<file path="src/rtl/pipelined_adder.sv">
// Segmented carry-pipelined adder/subtractor: one WIDTH/SEG-bit slice per stage,
// operand and sum slices skewed so each result leaves the last stage intact.
module pipelined_adder #(
  parameter int WIDTH = 8,
  parameter int SEG   = 2
) (
  input  logic             Clock,
  input  logic             Reset,
  input  logic             cg_en,
  input  logic             In_valid,
  input  logic [WIDTH-1:0] A,
  input  logic [WIDTH-1:0] B,
  input  logic             C,
  input  logic             Sub,
  output logic             Out_valid,
  output logic [WIDTH-1:0] Sum,
  output logic             Carry,
  output logic             Overflow
);

  localparam int SW = WIDTH / SEG;

  // Index 0 is the input register; index k (1..SEG) holds the result of stage k.
  logic             valid_q [0:SEG];
  logic             valid_d [0:SEG];
  logic             carry_q [0:SEG];
  logic             carry_d [0:SEG];
  logic [WIDTH-1:0] sum_q   [0:SEG];
  logic [WIDTH-1:0] sum_d   [0:SEG];
  logic [WIDTH-1:0] opa_q   [0:SEG-1];
  logic [WIDTH-1:0] opa_d   [0:SEG-1];
  logic [WIDTH-1:0] opb_q   [0:SEG-1];
  logic [WIDTH-1:0] opb_d   [0:SEG-1];
  logic             ovf_q;
  logic             ovf_d;

  always_comb begin
    valid_d[0] = In_valid;
    carry_d[0] = C;
    sum_d[0]   = '0;
    opa_d[0]   = A;
    opb_d[0]   = Sub ? ~B : B;
  end

  generate
    for (genvar gi = 1; gi <= SEG; gi++) begin : stage_g
      localparam logic [WIDTH-1:0] SLICE_MASK = {{(WIDTH-SW){1'b0}}, {SW{1'b1}}} << ((gi-1)*SW);
      logic [SW:0] slice_sum;

      always_comb begin
        slice_sum  = {1'b0, opa_q[gi-1][(gi-1)*SW +: SW]}
                   + {1'b0, opb_q[gi-1][(gi-1)*SW +: SW]}
                   + {{SW{1'b0}}, carry_q[gi-1]};
        valid_d[gi] = valid_q[gi-1];
        carry_d[gi] = slice_sum[SW];
        sum_d[gi]   = (sum_q[gi-1] & ~SLICE_MASK)
                    | ({{(WIDTH-SW){1'b0}}, slice_sum[SW-1:0]} << ((gi-1)*SW));
      end

      if (gi < SEG) begin : skew_g
        always_comb begin
          opa_d[gi] = opa_q[gi-1];
          opb_d[gi] = opb_q[gi-1];
        end
      end else begin : last_g
        // Carry into the MSB is recovered from the MSB sum bit and its operands.
        always_comb begin
          ovf_d = opa_q[gi-1][WIDTH-1] ^ opb_q[gi-1][WIDTH-1]
                ^ slice_sum[SW-1] ^ slice_sum[SW];
        end
      end
    end
  endgenerate

  always_ff @(posedge Clock or posedge Reset) begin
    if (Reset) begin
      for (int k = 0; k <= SEG; k++) begin
        valid_q[k] <= 1'b0;
        carry_q[k] <= 1'b0;
        sum_q[k]   <= '0;
      end
      for (int k = 0; k < SEG; k++) begin
        opa_q[k] <= '0;
        opb_q[k] <= '0;
      end
      ovf_q <= 1'b0;
    end else if (cg_en) begin
      for (int k = 0; k <= SEG; k++) begin
        valid_q[k] <= valid_d[k];
        // Data only moves with a valid operation, so bubbles leave results in place.
        if (valid_d[k]) begin
          carry_q[k] <= carry_d[k];
          sum_q[k]   <= sum_d[k];
        end
      end
      for (int k = 0; k < SEG; k++) begin
        if (valid_d[k]) begin
          opa_q[k] <= opa_d[k];
          opb_q[k] <= opb_d[k];
        end
      end
      if (valid_d[SEG]) begin
        ovf_q <= ovf_d;
      end
    end
  end

  assign Out_valid = valid_q[SEG];
  assign Sum       = sum_q[SEG];
  assign Carry     = carry_q[SEG];
  assign Overflow  = ovf_q;

endmodule

</file>
<file path="config.mk">
export PLATFORM = asap7
export DESIGN_NAME = pipelined_adder
export DESIGN_NICKNAME = d
export VERILOG_FILES = /design/src/rtl/pipelined_adder.sv
export SDC_FILE = /design/constraint.sdc
export NUM_CORES = 1
export LEC_CHECK = 0
export ABC_AREA = 1
export BUFFER_PORTS_ARGS = -buffer_cell BUFx2_ASAP7_75t_R
export CORE_UTILIZATION = 41
export CORNER = BC
export DETAILED_ROUTE_END_ITERATION = 10
export GPL_ROUTABILITY_DRIVEN = 1
export PLACE_DENSITY = 0.66
export SKIP_CTS_REPAIR_TIMING = 1
export SYNTH_ARGS = -nofsm -noshare
export SYNTH_HDL_FRONTEND = slang
export SYNTH_SLANG_ARGS = --single-unit
</file>
<file path="constraint.sdc">
# times in ps, capacitances in fF
create_clock -name Clock -period 250 [get_ports Clock]
set_clock_uncertainty 15 [all_clocks]
set_input_delay 25 -clock Clock [delete_from_list [all_inputs] [get_ports Clock]]
set_output_delay 25 -clock Clock [all_outputs]
set_load 2 [all_outputs]
</file>
## Word-level counts from Yosys, hierarchy flattened

Index checks and enable logic that the tools add are counted.

| word-level totals | value |
|---|---|
| bits in registers | 51 |

| cells by class | value |
|---|---|
| add/subtract/negate cells | 4 |
| muxes and demuxes | 1 |
| bitwise gates (word level) | 5 |
| reductions and logical operators | 3 |

Operators by type and width:

| cell | number |
|---|---|
| adder 4 x 4 -> 5 bit | 2 |
| adder 5 x 1 -> 5 bit | 2 |
| 2-to-1 mux 8 bit | 1 |
| NOT 8 bit | 1 |
| bitwise OR 4 x 8 -> 8 bit | 1 |
| AND reduction 2 bit | 3 |
| bitwise XOR 1 bit | 3 |

## Longest topological paths before layout

Gate-level depths: netlist of the first run.

| depth | value |
|---|---|
| depth in word-level cells | 4 |
| mapped depth | 10 |

## Least setup slack after synthesis of the first run

Ideal clock, no wire load.

| timing path | value |
|---|---|
| path type | register to register |
| start | register opa_q[4] (netlist bit) |
| end | register ovf_q, in the netlist Overflow |
| data arrival time | 216.2 ps |
| data required time | 220.1 ps |
| slack | 3.9 ps |
| stages on the path, launching flop included | 11 |
| cell sequence | DFFASRHQNx1 -> INVx1 -> FAx1 -> INVx1 -> FAx1 -> FAx1 -> INVx1 -> NOR2x1 -> AOI21x1 -> OAI21x1 -> NAND2x2 |

| between the ends | value |
|---|---|
| word-level cells in the longest chain between the ends | 4 |

Ends and longest elaborated chain:

| item | RTL line | source |
|---|---|---|
| from (decl) | 30 | `logic [WIDTH-1:0] opa_q [0:SEG-1];` |
| from (signal, indexed assignment) | 98 | `opa_q[k] <= opa_d[k];` |
| adder 4 x 4 -> 5 bit (*) | 52 | `+ {1'b0, opb_q[gi-1][(gi-1)*SW +: SW]}` |
| adder 5 x 1 -> 5 bit (*) | 53 | `+ {{SW{1'b0}}, carry_q[gi-1]};` |
| bitwise XOR 1 bit | 69 | `^ slice_sum[SW-1] ^ slice_sum[SW];` |
| bitwise XOR 1 bit (*) | 69 |  |
| to (signal assigned) | 103 | `ovf_q <= ovf_d;` |
| to (decl) | 34 | `logic ovf_q;` |

Every way passes the cells marked *; elsewhere a longest branch is shown, timed or not.
A chain may end at the register's enable or synchronous reset.

## Worst setup path after layout of the first run

Same ends and word-level chain as after synthesis.

==> results of run 1 <==
==> cell type report <==
| cell class | count | area (µm²) | area share (%) |
|---|---|---|---|
| clock buffers | 5 | 0.365 | 0.919 |
| multi-input cells | 118 | 12.6 | 31.8 |
| inverters | 33 | 1.55 | 3.90 |
| repair buffers | 67 | 4.93 | 12.4 |
| clock inverters | 2 | 0.160 | 0.405 |
| well taps | 64 | 1.87 | 4.71 |
| flip-flops and latches | 43 | 16.3 | 41.1 |
| tie cells | 43 | 1.88 | 4.74 |
==> report_power, final <==
group	total (W)	internal (W)	switching (W)
Clock	0.000117	0.0000323	0.0000851
Sequential	0.000354	0.000310	0.0000445
Combinational	0.000315	0.000159	0.000156
==> sequential cells by signal, summed over array words and instances, names as in the netlist <==
name / flops
Sum: 8
sum_q: 4
opb_q: 4
opb_d: 8
Out_valid: 1
Overflow: 1
Carry: 1
carry_q: 2
opa_d: 8
opa_q: 4
valid_d: 2
==> logic make-up (layout without fill, tap and decap cells) <==
group | count (synthesis) | count (layout)
AO/OA/AOI/OAI | 56 | 56
XOR/XNOR | 11 | 11
adder cells (fa/ha/maj) | 7 | 7
buffers and inverters | 40 | 107
flip-flops | 43 | 43
other | 1 | 43
AND/OR/NAND/NOR | 44 | 44
==> routing by layer <==
layer / share of wire (%) / up-vias / GRT usage (%)
M7: 0 / - / 0
M6: 0 / 0 / 0
M5: 2.8 / 0 / 1.75
M4: 8.7 / 13 / 2.22
M3: 48 / 70 / 9.20
M2: 40 / 1042 / 11.9
M1: - / 789 / -
==> synth_stat cells, types with 2 or more instances <==
library cell  count  share of area, %
AO21x2            4               1.3
AND2x2            4               1.1
DFFASRHQNx1      43                52
NAND2x2           2              0.93
INVx2             2              0.37
OAI21x1           8               3.0
AOI21x1           4               1.5
BUFx2             3              0.70
AO21x1           38                11
BUFx6f            2              0.93
AND3x1            4               1.1
INVx1            29               4.0
FAx1              6               3.9
NOR2x1           32               8.9
XOR2x2           11               5.6
==> final timing paths <==
path                            slack (ps)  cells after the start  startpoint  endpoint
worst max-delay path                    23                     10    opa_q[4]  Overflow
worst min-delay path                     3                      4        A[7]  opa_d[7]
worst max register to register          23                     10    opa_q[4]  Overflow
worst min register to register          24                      1    opb_d[6]  opb_q[6]
max in group asynchronous              184                      4       Reset  opa_q[6]
min in group asynchronous                4                      4       Reset    Sum[3]
==> stage by stage <==
stage               utilization [%]  worst slack (ps)  cells  total power [W]  area (µm²)
global placement               49.0              28.6    336         0.000665        36.8
global route                   52.8              9.73    375         0.000819        39.6
finish                         52.8              22.9    375         0.000786        39.6
detailed placement             49.0              26.4    336         0.000668        36.8
floorplan                         -              3.88    244         0.000608        33.2
CTS                            49.7              20.7    343         0.000782        37.3
==> cells in the final DEF, fill, tap and decap left out <==
cell | Yosys | final
BUFx2 | 3 | 69
DFFASRHQNx1 | 43 | 43
TIEHIx1 | 1 | 43
AO21x1 | 38 | 38
NOR2x1 | 32 | 32
INVx1 | 29 | 29
XOR2x2 | 11 | 11
OAI21x1 | 8 | 8
FAx1 | 6 | 6
AO21x2 | 4 | 4
AOI21x1 | 4 | 4
AND2x2 | 4 | 4
AND3x1 | 4 | 4
BUFx3 | 1 | 3
INVx3 | 1 | 2
INVx4 | 1 | 2
INVx2 | 2 | 2
NAND2x2 | 2 | 2
NOR2x2 | 1 | 1
OAI22x1 | 1 | 1
NAND3x1 | 1 | 1
OA21x2 | 1 | 1
MAJx2 | 1 | 1
==> worst register-to-register path: stages, from the launching register on <==
cell,delay (ps)
DFFASRHQNx1,43
INVx1,13
FAx1,19
INVx1,12
FAx1,27
FAx1,25
INVx1,12
NOR2x1,11
AOI21x1,14
OAI21x1,13
NAND2x2,11
==> flow_metrics.tcl, run 1 <==
set metrics [dict create \
    vias 1914 \
    synth_ff_type "DFFASRHQNx1" \
    status "completed" \
    num_antenna_cells 0 \
    wl_m2_um 184 \
    synth_comb_area_leader "compound AO/OA/AOI/OAI gates" \
    io_pins 33 \
    synthAdderAreaFrac_pct 4.33 \
    grt_overflow_total 0 \
    max_slew_margin_pct 68.4 \
    io_buffers 32 \
    die_area_um2 115 \
    max_stage_delay_ps 43 \
    syn_area_um2 31.3 \
    cp_data_required_time_ps 262 \
    grt_pass1_wl_um 741 \
    drv_cap 0 \
    wl_m4_um 40 \
    hp-class "primary input to flop" \
    finalCritPeriodShare_pct 90.8 \
    power.leakage_nw 17.2 \
    worst_setup_path_end_kind "flop" \
    ys_warn_count 1 \
    worst_pin_slew_ps 101 \
    layout-drive-gt1-share_pct 32.8 \
    cp-start-kind "flop" \
    drtPass1Iterations 3 \
    hold_violations 0 \
    ir_drop_uv 4980 \
    avgRoutedWirePerCell_um 1.23 \
    clock-root-buffer "BUFx2" \
    grt_max_degree 44 \
    worstPathArrival_ps 239 \
    wirelength_um 460 \
    crit_path_max_fanout 2 \
    grt_pass1_vias 1684 \
    start_util_pct 41.7 \
    clock-sinks 43 \
    syn_to_final_growth_pct 26.5 \
    crit_path_cell_trace "INVx1, FAx1, INVx1, FAx1, FAx1, INVx1, NOR2x1, AOI21x1, OAI21x1, NAND2x2" \
    synthSimpleGateAreaFrac_pct 13.1 \
    htree_levels 2 \
    drtIter0Drc 41 \
    drtAntennaViolNets 0 \
    clock_path_buffers 2 \
    n_fill_cell 427 \
    crit_slowest_cell "DFFASRHQNx1" \
    hold_ws_ps 2.58 \
    slew_violations 0 \
    cts_tree "built" \
    synth-seq-cells 43 \
    ys_seq_area_share_pct 52.0 \
    wl_m3_um 221 \
    cts_made_buffers 5 \
    gp_congestion 0.519 \
    avgSynthCellArea_um2 0.155 \
    path_buf_inv 3 \
    synthArstFlopShare_pct 100 \
    fp.dieH_um 10.7 \
    worst-setup-path-type "flop to flop" \
    timing.fmax_mhz 4400 \
    clk_pin_slew_worst_paths_ps 29 \
    vias_per_cell 5.10 \
    rsz0062_at_grt "false" \
    die_x_um 10.7 \
    tns_ps 0 \
    clock_latency_ps 40 \
    synthCells 202 \
    power_density_nw_per_um2 19800 \
    core.rowCount 32 \
    setup_viol 0 \
    fin_nets 339 \
    core_um2 75.1 \
    drc_errors 0 \
    synth-xor-area-share_pct 5.63 \
    synth-compound-area-share_pct 17.2 \
    grtUsageTotal_pct 5.07 \
    ys_types 25 \
    period_minus_slack_ps 227 \
    dpl.hpwl_um 331 \
    critical_path.top_delay_family "adder cells" \
]
(Power assumes the default switching activity.)
==> run 2: changes to the inputs <==
==> constraint.sdc (replaced) <==
# times in ps, capacitances in fF
create_clock -name Clock -period 250 [get_ports Clock]
set_clock_uncertainty 15 [all_clocks]
set_input_delay 0 -clock Clock [delete_from_list [all_inputs] [get_ports Clock]]
set_output_delay 0 -clock Clock [all_outputs]
set_load 2 [all_outputs]
==> run 2 against run 1 <==
Compared with the run above:
- maximum frequency decreased by 0.12%
- routed wire length increased by 11%
- sequential share of layout area decreased by 3.3 points
- core utilization increased by 4.6 points
- final area increased by 8.6%
- worst hold slack about the same
- total power increased by 3.8%
- sequential power about the same
- clock power about the same
- register-to-register slack about the same
- global-route usage unchanged
==> flow_metrics.tcl, run 2 (same netlist as run 1, synthesis figures left out) <==
set metrics [dict create \
    grt_max_degree 44 \
    max_stage_delay_ps 43 \
    hold_depth 6 \
    clock-root-buffer "BUFx2" \
    drtIter0Drc 58 \
    hold_violations 0 \
    r2r.worst_path.cells 10 \
    clock-sinks 43 \
    dpl.hpwl_um 331 \
    clk_pin_slew_worst_paths_ps 29 \
    drv_cap 0 \
    slew_violations 0 \
    worst_pin_slew_ps 101 \
    grt_pass1_wl_um 741 \
    clock_latency_ps 41 \
    worstPathArrival_ps 239 \
    timing.rr.end "Overflow" \
    grt_overflow_total 0 \
    grt_pass1_vias 1684 \
    cp_data_required_time_ps 262 \
    vias_per_cell 5.14 \
    final_common_cell "BUFx2" \
    setup_viol 0 \
    cts_tree "built" \
    drtAntennaViolNets 0 \
    finalCritPeriodShare_pct 91.0 \
    wirelength_um 509 \
    timing.fmax_mhz 4400 \
    gp_congestion 0.519 \
    tns_ps 0 \
    layout-drive-gt1-share_pct 41.6 \
    die_x_um 10.7 \
    htree_levels 2 \
    period_minus_slack_ps 227 \
    r2r_setup_slack_ps 23 \
    hp-start "A[3]" \
    io_pins 33 \
    final_cell_mix "116 x BUFx2, 43 x DFFASRHQNx1, 43 x TIEHIx1" \
    worst_setup_path_end_kind "flop" \
    dp.cells 336 \
    cp-start-kind "flop" \
    crit_slowest_cell "DFFASRHQNx1" \
    min_to "opa_d[3]" \
    drc_errors 0 \
    ir_drop_uv 4920 \
    fp.dieH_um 10.7 \
    start_util_pct 41.7 \
    vias 2169 \
    io_buffers 32 \
    cts_made_buffers 5 \
    clock_path_buffers 2 \
    die_area_um2 115 \
    num_antenna_cells 0 \
    rsz0062_at_grt "false" \
    core_um2 75.1 \
    power_w 0.000816 \
    hp-class "primary input to flop" \
    fin_nets 386 \
    core.rowCount 32 \
    avgRoutedWirePerCell_um 1.21 \
    crit_path_max_fanout 2 \
    power_density_nw_per_um2 18900 \
    final_cells 422 \
    hold_ws_ps 2.54 \
    worst-setup-path-type "flop to flop" \
    max_slew_margin_pct 68.4 \
    crit_path_cell_trace "INVx1, FAx1, INVx1, FAx1, FAx1, INVx1, NOR2x1, AOI21x1, OAI21x1, NAND2x2" \
    status "completed" \
    syn_to_final_growth_pct 37.4 \
    grtUsageTotal_pct 5.07 \
    drtPass1Iterations 2 \
    r2r_start "opa_q[4]" \
    power.leakage_nw 19.2 \
]
-- run 2: changes by cell type in the layout (fill, tap and decap cells not counted), sizes merged --
cell  previous run  this run
BUF             72       119
-- run 2: routing by layer --
metal / global-route usage [%] / wire length (µm) / share of wire, % / up-vias
M1: - / - / - / 883
M2: 11.9 / 196 / 39 / 1190
M3: 9.20 / 251 / 49 / 83
M4: 2.22 / 46 / 9.0 / 13
M5: 1.75 / 14 / 2.8 / 0
M6: 0 / 0 / 0 / 0
M7: 0 / 0 / 0 / -
-- run 2: area by class of cell --
class	instances	area [µm²]
clock buffer	5	0.365
clock inverter	2	0.160
fill	424	32.0
inverter	33	1.55
multi-input combinational	118	12.6
sequential	43	16.3
tap	64	1.87
tie	43	1.88
timing repair buffer	114	8.35
-- run 2: worst max-delay path by stage --
stage,from,to,slack (ps),cells after the start
4_1_cts,opa_q[4],Overflow,21,10
5_1_grt,opa_q[4],Overflow,10,10
3_3_place_gp,carry_q[1],Overflow,29,10
6_report,opa_q[4],Overflow,23,10
2_1_floorplan,opa_q[4],Overflow,4,10
3_5_place_dp,opa_q[4],Overflow,26,10
-- run 2: worst max-delay path: cells and delay by family (launching register included) --
| family | cells | cell delay [ps] |
|---|---|---|
| adders and majority gates | 3 | 70 |
| DFF | 1 | 43 |
| buffers and inverters | 3 | 37 |
| AOI/OAI and AO/OA | 2 | 27 |
| and+or+nand+nor | 2 | 22 |
-- run 2: where the power goes --
group          total [W]  internal [W]  switching, W
registers       0.000354      0.000310     0.0000448
logic           0.000344      0.000180      0.000163
clock network   0.000118     0.0000323     0.0000858
total           0.000816      0.000522      0.000294
-- run 2: metrics by stage --
step / utilization, % / instance area (µm²) / setup WS (ps)
6_report: 57.3 / 43.1 / 22.6
5_1_grt: 57.3 / 43.1 / 9.91
4_1_cts: 49.7 / 37.3 / 20.7
3_5_place_dp: 49.0 / 36.8 / 26.4
3_3_place_gp: 49.0 / 36.8 / 28.6
2_1_floorplan: - / 33.2 / 3.88
==> run 3: changes to the inputs <==
PLACE_DENSITY = 0.76   (was 0.66)
==> run 3 against run 2 <==
Compared with the run above:
- total power fell by 0.81%
- non-clock buffer count fell by 4
- critical path depth did not move
- global-route usage rose by 0.35 points
- clock power fell by 6%
- worst setup slack got worse by 0.66 ps
- critical endpoint unchanged
- sequential share of layout area rose by 0.32 points
==> flow_metrics.tcl, run 3 (same netlist as run 1, synthesis figures left out) <==
set metrics [dict create \
    grt_pass1_vias 1801 \
    clock-sinks 43 \
    start_util_pct 41.7 \
    postPlaceCellArea_um2 36.8 \
    crit_slowest_cell "DFFASRHQNx1" \
    max_slew_margin_pct 68.9 \
    n_fill_cell 406 \
    drtPass1Iterations 2 \
    fin_nets 382 \
    combPwrFrac_pct 42.5 \
    slew_violations 0 \
    final_cell_mix "112 x BUFx2, 43 x DFFASRHQNx1, 43 x TIEHIx1" \
    cp_data_required_time_ps 261 \
    seqPwrFrac_pct 43.7 \
    worst-setup-path-type "flop to flop" \
    hold_violations 0 \
    cp-start-kind "flop" \
    p_sw_w 0.000291 \
    layout-drive-gt1-share_pct 40.8 \
    io_buffers 32 \
    grt_max_degree 44 \
    clock_latency_ps 40 \
    hp-class "primary input to flop" \
    period_minus_slack_ps 228 \
    io_pins 33 \
    r2r_setup_slack_ps 22 \
    rsz0062_at_grt "false" \
    crit_path_end "Overflow" \
    dpl.hpwl_um 354 \
    max_stage_delay_ps 43 \
    power_density_nw_per_um2 19000 \
    cts_made_buffers 5 \
    setup_viol 0 \
    pwr-share-clk_pct 13.7 \
    p_int_w 0.000519 \
    syn_to_final_growth_pct 36.2 \
    drtIter0Drc 38 \
    final_common_cell "BUFx2" \
    power_w 0.000809 \
    finalCritPeriodShare_pct 91.2 \
    critical_path.top_delay_family "adder cells" \
    core.rowCount 32 \
    grtUsageTotal_pct 5.42 \
    worstPathArrival_ps 239 \
    r2r.worst_path.cells 10 \
    die_x_um 10.7 \
    die_area_um2 115 \
    htree_levels 2 \
    vias 2146 \
    vias_per_cell 5.15 \
    worstSetupStartpoint "carry_q[1]" \
    avgRoutedWirePerCell_um 1.29 \
    r2r_start "carry_q[1]" \
    timing.rr.end "Overflow" \
    status "completed" \
    path_buf_inv 3 \
    tns_ps 0 \
    timing.fmax_mhz 4390 \
    grt_overflow_total 0 \
    num_antenna_cells 0 \
    power.leakage_nw 19.0 \
    worst_setup_path_end_kind "flop" \
    clock-root-buffer "BUFx2" \
    ir_drop_uv 4150 \
    drv_cap 0 \
    grt_pass1_wl_um 791 \
    switching_share_pct 35.9 \
    crit_path_max_fanout 2 \
    drtAntennaViolNets 0 \
    cts_tree "built" \
    gp_congestion 0.512 \
    crit_cells 10 \
    clock_path_buffers 2 \
    core_um2 75.1 \
    fp.dieH_um 10.7 \
    clk_pin_slew_worst_paths_ps 28 \
    final_cells 417 \
    wirelength_um 539 \
    worst_pin_slew_ps 99.6 \
    crit_path_cell_trace "INVx1, FAx1, INVx1, FAx1, FAx1, INVx1, NOR2x1, AOI21x1, OAI21x1, NAND2x2" \
    dp.cells 336 \
    design_area_um2 42.7 \
    drc_errors 0 \
]
run 3: changes by cell type in the layout (fill, tap and decap cells not counted):
cell | previous run | this run
BUFx2 | 116 | 112
INVx3 | 2 | 1
run 3: per-layer routing:
layer	vias up	wire length (µm)	global-route usage, %
M7	-	0	0
M6	0	0	0
M5	0	15	1.64
M4	19	54	2.58
M3	108	280	10.7
M2	1145	189	11.7
M1	874	-	-
run 3: how the worst min path moves through the flow:
stage               from  endpoint  cells after the start
floorplan           A[2]  opa_d[2]                      1
global placement    A[5]  opa_d[5]                      2
detailed placement  A[4]  opa_d[4]                      2
CTS                 A[6]  opa_d[6]                      2
global route        A[3]  opa_d[3]                      6
finish              A[3]  opa_d[3]                      6
run 3: layout make-up:
cell class              count  area (µm²)  share of cell area [%]
multi-input cells         118        12.6                    29.5
flip-flops and latches     43        16.3                    38.2
clock inverters             1      0.0875                   0.205
well taps                  64        1.87                    4.37
inverters                  33        1.55                    3.62
tie cells                  43        1.88                    4.40
repair buffers            110        8.06                    18.9
clock buffers               5       0.365                   0.854
run 3: worst reg2reg max path, stage by stage (launching register included):
cell and delay (ps):
DFFASRHQNx1 43, INVx1 14, FAx1 19, INVx1 12, FAx1 26, FAx1 25, INVx1 12, NOR2x1 11
AOI21x1 14, OAI21x1 14, NAND2x2 11
run 3: power by group through the flow:
stage          Combinational [W]  Sequential (W)  Clock (W)
6_report                0.000344        0.000354   0.000111
5_1_grt                 0.000364        0.000358   0.000119
4_1_cts                 0.000309        0.000355   0.000113
3_5_place_dp            0.000308        0.000362          0
3_3_place_gp            0.000304        0.000361          0
2_1_floorplan           0.000250        0.000357          0
run 3: metrics by stage:
| stage | util, % | hold slack, ps | setup slack (ps) |
|---|---|---|---|
| 4_1_cts | 49.6 | -46.3 | 19.6 |
| 5_1_grt | 56.9 | 0.0282 | 9.65 |
| 3_3_place_gp | 49.0 | -0.172 | 29.1 |
| 3_5_place_dp | 49.0 | 0.0694 | 25.0 |
| 6_report | 56.9 | 1.71 | 22.0 |
| 2_1_floorplan | - | -12.1 | 3.88 |
